`src/rtl/computie_bus_trace_capture.sv`:
```
// Passive Computie bus trace capture: decodes bus cycles, filters them, and queues
// {mod, addr, data} records in a first-word fall-through FIFO under an arm/trigger/limit sequence.
module computie_bus_trace_capture #(
    parameter int BITWIDTH = 32,
    parameter int DEPTH    = 32,
    parameter int CNT_W    = 16
) (
    input  logic                    cb_clk,
    input  logic                    cb_reset,
    input  logic                    cb_addr_strobe,
    input  logic                    cb_data_strobe,
    input  logic                    cb_read_write,
    input  logic [BITWIDTH-1:0]     cb_addr_data_bus,
    output logic                    addr_oe,
    output logic                    data_oe,
    input  logic                    record_start,
    input  logic                    record_stop,
    input  logic                    trigger_mode,
    input  logic                    record_trigger,
    input  logic [BITWIDTH-1:0]     filter_mask,
    input  logic [BITWIDTH-1:0]     filter_match,
    input  logic [1:0]              filter_rw,
    input  logic [CNT_W-1:0]        record_limit,
    output logic                    record_end,
    output logic                    record_valid,
    input  logic                    record_ready,
    output logic [2*BITWIDTH+1:0]   record_out,
    output logic [CNT_W-1:0]        captured_count,
    output logic [CNT_W-1:0]        dropped_count
);

    localparam int REC_W = 2*BITWIDTH + 2;
    localparam int AW    = $clog2(DEPTH);

    typedef enum logic [1:0] {B_ADDR, B_DATA, B_END} bus_state_t;
    typedef enum logic [1:0] {IDLE, ARMED, RUN, DONE} cap_state_t;

    bus_state_t              bus_state, bus_next;
    cap_state_t              cap_state, cap_next;
    logic                    addr_oe_next, data_oe_next;
    logic                    addr_load, cycle_done;
    logic [BITWIDTH-1:0]     bus_addr;

    logic [REC_W-1:0]        mem [DEPTH];
    logic [AW-1:0]           wr_ptr, rd_ptr;
    logic [AW:0]             fill;
    logic                    gap;
    logic                    addr_hit, rw_hit, want_push, push, drop, pop, full;

    // ---------------- bus cycle decoder ----------------
    always_comb begin
        bus_next     = bus_state;
        addr_oe_next = addr_oe;
        data_oe_next = data_oe;
        addr_load    = 1'b0;
        cycle_done   = 1'b0;
        case (bus_state)
            B_ADDR: begin
                if (!cb_addr_strobe) begin
                    addr_load    = 1'b1;
                    addr_oe_next = 1'b0;
                    bus_next     = B_DATA;
                end
            end
            B_DATA: begin
                if (!cb_data_strobe) begin
                    addr_oe_next = 1'b1;
                    data_oe_next = 1'b0;
                    bus_next     = B_END;
                end else if (cb_addr_strobe) begin
                    // AS released without a data phase: abandon the cycle
                    addr_oe_next = 1'b1;
                    bus_next     = B_ADDR;
                end
            end
            B_END: begin
                if (cb_data_strobe) begin
                    data_oe_next = 1'b1;
                    cycle_done   = 1'b1;
                    bus_next     = B_ADDR;
                end
            end
            default: bus_next = B_ADDR;
        endcase
    end

    always_ff @(posedge cb_clk or negedge cb_reset) begin
        if (!cb_reset) begin
            bus_state <= B_ADDR;
            addr_oe   <= 1'b1;
            data_oe   <= 1'b1;
            bus_addr  <= '0;
        end else begin
            bus_state <= bus_next;
            addr_oe   <= addr_oe_next;
            data_oe   <= data_oe_next;
            if (addr_load)
                bus_addr <= cb_addr_data_bus;
        end
    end

    // ---------------- capture sequencing ----------------
    always_comb begin
        cap_next = cap_state;
        case (cap_state)
            IDLE:  cap_next = IDLE;
            ARMED: if (record_trigger) cap_next = RUN;
            RUN: begin
                if (((record_limit != '0) && (captured_count == record_limit)) || record_stop)
                    cap_next = DONE;
            end
            DONE:  cap_next = DONE;
            default: cap_next = IDLE;
        endcase
        if (record_start)
            cap_next = trigger_mode ? ARMED : RUN;
    end

    always_ff @(posedge cb_clk or negedge cb_reset) begin
        if (!cb_reset) cap_state <= IDLE;
        else           cap_state <= cap_next;
    end

    assign record_end = (cap_state == DONE);

    // ---------------- filter and push decision ----------------
    assign addr_hit = (((bus_addr ^ filter_match) & filter_mask) == '0);

    always_comb begin
        case (filter_rw)
            2'b01:   rw_hit = !cb_read_write;
            2'b10:   rw_hit = cb_read_write;
            default: rw_hit = 1'b1;
        endcase
    end

    assign pop       = record_valid && record_ready;
    assign full      = (fill == (AW+1)'(DEPTH));
    // a start on the same edge flushes, so any completing cycle is discarded
    assign want_push = cycle_done && (cap_state == RUN) && addr_hit && rw_hit && !record_start;
    assign push      = want_push && (!full || pop);
    assign drop      = want_push && !push;

    // ---------------- FIFO ----------------
    always_ff @(posedge cb_clk) begin
        if (push)
            mem[wr_ptr] <= {gap, cb_read_write, bus_addr, cb_addr_data_bus};
    end

    always_ff @(posedge cb_clk or negedge cb_reset) begin
        if (!cb_reset) begin
            wr_ptr <= '0;
            rd_ptr <= '0;
            fill   <= '0;
        end else if (record_start) begin
            wr_ptr <= '0;
            rd_ptr <= '0;
            fill   <= '0;
        end else begin
            if (push) wr_ptr <= wr_ptr + AW'(1);
            if (pop)  rd_ptr <= rd_ptr + AW'(1);
            fill <= fill + (AW+1)'(push) - (AW+1)'(pop);
        end
    end

    assign record_valid = (fill != '0);
    assign record_out   = record_valid ? mem[rd_ptr] : '0;

    // ---------------- counters and gap tracking ----------------
    always_ff @(posedge cb_clk or negedge cb_reset) begin
        if (!cb_reset) begin
            captured_count <= '0;
            dropped_count  <= '0;
            gap            <= 1'b0;
        end else if (record_start) begin
            captured_count <= '0;
            dropped_count  <= '0;
            gap            <= 1'b0;
        end else if (push) begin
            captured_count <= captured_count + CNT_W'(1);
            gap            <= 1'b0;
        end else if (drop) begin
            if (dropped_count != '1)
                dropped_count <= dropped_count + CNT_W'(1);
            gap <= 1'b1;
        end
    end

endmodule

```
`config.mk`:
```
export PLATFORM = asap7
export DESIGN_NAME = computie_bus_trace_capture
export DESIGN_NICKNAME = d
export VERILOG_FILES = /design/src/rtl/computie_bus_trace_capture.sv
export SDC_FILE = /design/constraint.sdc
export NUM_CORES = 2
export LEC_CHECK = 0
export ABC_AREA = 0
export BUFFER_PORTS_ARGS = -buffer_cell BUFx2_ASAP7_75t_R
export CAP_MARGIN = 5
export CORE_MARGIN = 1
export CORE_UTILIZATION = 63
export CORNER = TC
export DETAILED_ROUTE_END_ITERATION = 10
export PLACE_DENSITY = 0.91
export REMOVE_ABC_BUFFERS = 1
export SLEW_MARGIN = 20
export SYNTH_ARGS = -nofsm -noshare
export SYNTH_HDL_FRONTEND = slang
export SYNTH_SLANG_ARGS = --single-unit
```
`constraint.sdc`:
```
# times in ps, capacitances in fF
create_clock -name cb_clk -period 650 [get_ports cb_clk]
set_input_delay 65 -clock cb_clk [delete_from_list [all_inputs] [get_ports cb_clk]]
set_output_delay 65 -clock cb_clk [all_outputs]
set_load 0.5 [all_outputs]
```
==> flow_metrics.tcl <==
set metrics [dict create \
    core_area_mm2 0.002471 \
    rsz0062_at_grt "false" \
    synth_top_area_share_pct 39.41 \
    dpl_cell_area_mm2 0.001535 \
    max_slew_margin_pct 9.756 \
    synth_top_area_cell "DFFHQNx1" \
    grt_pass1_wl_mm 55.95 \
    yosysSeqAreaShare_pct 41.52 \
    cts-root-buf "BUFx16f" \
    die_height_um 51.80 \
    cts.sinks 2199 \
    maxSlewViolCount 0 \
    portBuffers 225 \
    peakVddDrop_v 0.004519 \
    diodes 0 \
    path_class "reg2out" \
    p_leak_nw 1743 \
    power_per_cell_area_mw_per_mm2 6101 \
    async_reset_ff_share_pct 3.956 \
    crit_required_ps 585 \
    synth_most_common_cell "NAND2x1" \
    worstRegToRegCells 11 \
    synth_area_mm2 0.001563 \
    synthFlopType "DFFHQNx1" \
    crit_slowest_cell "DFFASRHQNx1" \
    crit_chain "BUFx10, BUFx10, BUFx24, OA211x2, OR3x1, AND3x1, AO21x1, OA211x2, BUFx2" \
    skew_ps 19.52 \
    fin_nets 11940 \
    design_area_mm2 0.001604 \
    die_w_um 51.80 \
    synth_common_cells "NAND2x1, DFFHQNx1, OA21x2" \
    gp_congestion 0.6073 \
    period_needed_ps 672.0 \
    via_per_inst 8.837 \
    violations "setup timing" \
    drt_iter0_drc 2705 \
    antenna_left 0 \
    setup_violations 10 \
    grt_max_degree 142 \
    drive_above_1_share_pct 35.12 \
    dpl_worst_slack_ps 69.47 \
    rows 184 \
    routedWlPerCell_um 3.068 \
    syn_inst 12260 \
    drt_first_pass_iters 6 \
    worstPathMaxFanout 88 \
    cts_tree "built" \
    grt.total_usage_pct 16.48 \
    dr_wl_m3_mm 18.60 \
    die-area_mm2 0.002684 \
    initial_utilization_pct 63.24 \
    clock_latency_ps 114 \
    fin_tns_setup_ps -119.5 \
    synthToLayoutAreaGrowth_pct 2.637 \
    grt_pass1_vias 97750 \
    hold_depth 3 \
    cts_buffers 110 \
    outcome "complete, but fails checks" \
    dr_wl_m4_mm 6.934 \
    hold_viol 0 \
    overflow 0 \
    setup_slack_ps -21.99 \
    ys_types 41 \
    clkTransAtPathRegs_ps 18 \
    routed_wl_mm 37.96 \
    hpwl_mm 22.86 \
    htree_levels 3 \
    maxCapViolCount 0 \
    min-delay-path-class "in2reg" \
    critPathLaunchType "flip-flop" \
    vias 109300 \
    worst_pin_slew_ps 288.8 \
    end_kind "output pin" \
    ys_ff_latch 2199 \
    yosysWarnings 1 \
    cp.arrival_ps 607 \
    finalPower_mw 9.786 \
    clockBufferDepth 3 \
    max_freq_mhz 1488 \
    ios 226 \
    period_share_pct 103.4 \
    wl_m2_mm 11.20 \
    max_stage_delay_ps 70 \
    ys_top_cells_by_area "DFFHQNx1, NAND2x1, OA211x2" \
    drcViolationCount 0 \
    synth.avg_cell_area_um2 0.1274 \
    fillerInstances 10680 \
]
[final timing paths]
path,startpoint,end,slack [ps]
min reg2reg,mem[3][1]$_DFFE_PP_,mem[3][1]$_DFFE_PP_,65
max in group asynchronous,cb_reset,captured_count[11]$_DFFE_PN0P_,529
min,cb_read_write,mem[30][64]$_DFFE_PP_,19
max reg2reg,bus_state[0]$_DFFE_PN0P_,mem[13][13]$_DFFE_PP_,17
min in group asynchronous,cb_reset,dropped_count[7]$_DFFE_PN0P_,22
max,rd_ptr[0]$_DFFE_PN0P_,record_out[28],-22
[sequential cells by signal, summed over array words and instances, names as in the netlist, 5 cells and up]
register / flops
mem: 2112
bus_addr: 32
captured_count: 16
dropped_count: 16
fill: 6
rd_ptr: 5
wr_ptr: 5
[per-layer routing]
layer	track usage (%)	up-vias	share of wire [%]
M5	3.118	50	2.9
M3	34.39	10220	49
M4	5.009	840	18
M7	0.1955	-	0.14
M6	0.1177	10	0.19
M1	-	39160	-
M2	37.58	59060	30
[kinds of logic after synthesis]
| kind of cell | after synthesis | share of synthesized area (%) |
|---|---|---|
| other cells | 1 | 0.002799 |
| compound gates | 3584 | 25.28 |
| simple gates | 4119 | 23.27 |
| buf+inv | 2295 | 9.243 |
| fa+ha+maj | 1 | 0.01306 |
| xor+xnor | 64 | 0.6690 |
| flops | 2199 | 41.52 |
[cell usage in the layout, fill, tap and decap left out, types with 5 or more instances in the layout]
cell         instances
OR2x2                6
XNOR2x2             35
INVx3               16
OR3x1              511
XOR2x2              16
BUFx6f              99
OR5x1               10
AO22x1              13
AOI21x1           1058
INVx1             1108
AO21x1             221
OA21x2            1192
DFFASRHQNx1         87
DFFHQNx1          2112
NOR3x1               5
BUFx24             120
BUFx3              158
AND3x1             223
AND2x2            1089
AO32x1              11
OAI21x1             17
AND4x1               5
OR4x1               50
BUFx2              265
TIEHIx1             87
NOR2x1              54
NAND2x1           2131
NOR2x2              30
OA211x2           1061
XNOR2x1             13
BUFx10              37
BUFx4f              22
BUFx16f             12
[report_power, final]
group	internal [mW]	switching (mW)	total, mW
sequential	3.98	0.0394	4.02
combinational	0.942	1.38	2.32
clock	1.99	1.46	3.44
total	6.91	2.87	9.79
[critical path, delay by kind of cell (launching register included)]
| kind | cells | cell delay (ps) |
|---|---|---|
| buf+inv | 4 | 161 |
| simple gates | 2 | 50 |
| flops | 1 | 70 |
| compound gates | 3 | 124 |
[layout make-up]
cell class	count	area [um^2]	share of cell area, %
repair buffers	539	56.59	3.528
tie cells	87	3.805	0.2373
well taps	461	13.44	0.8382
multi-input cells	7768	769.4	47.97
inverters	1112	48.81	3.044
flip-flops and latches	2199	648.8	40.46
clock buffers	175	57.56	3.589
clock inverters	31	5.395	0.3364
[metrics by stage]
stage	utilization, %	hold WS, ps	instances
6_report	64.91	18.77	12370
5_1_grt	64.91	7.202	12370
4_1_cts	64.76	2.047	12360
3_5_place_dp	62.14	65.19	12130
3_3_place_gp	62.14	63.68	12130
2_1_floorplan	-	38.33	11170
[timing repair]
action / 4_1_cts / 5_1_grt
endpoints found under the hold margin: 70 / 0
setup endpoints to repair: 61 / 16
hold buffers: 21 / 0
gates resized for setup: 1 / 3
setup buffers: 2 / 2
pin swaps: 0 / 5
Power figures use the tool's default switching activity.
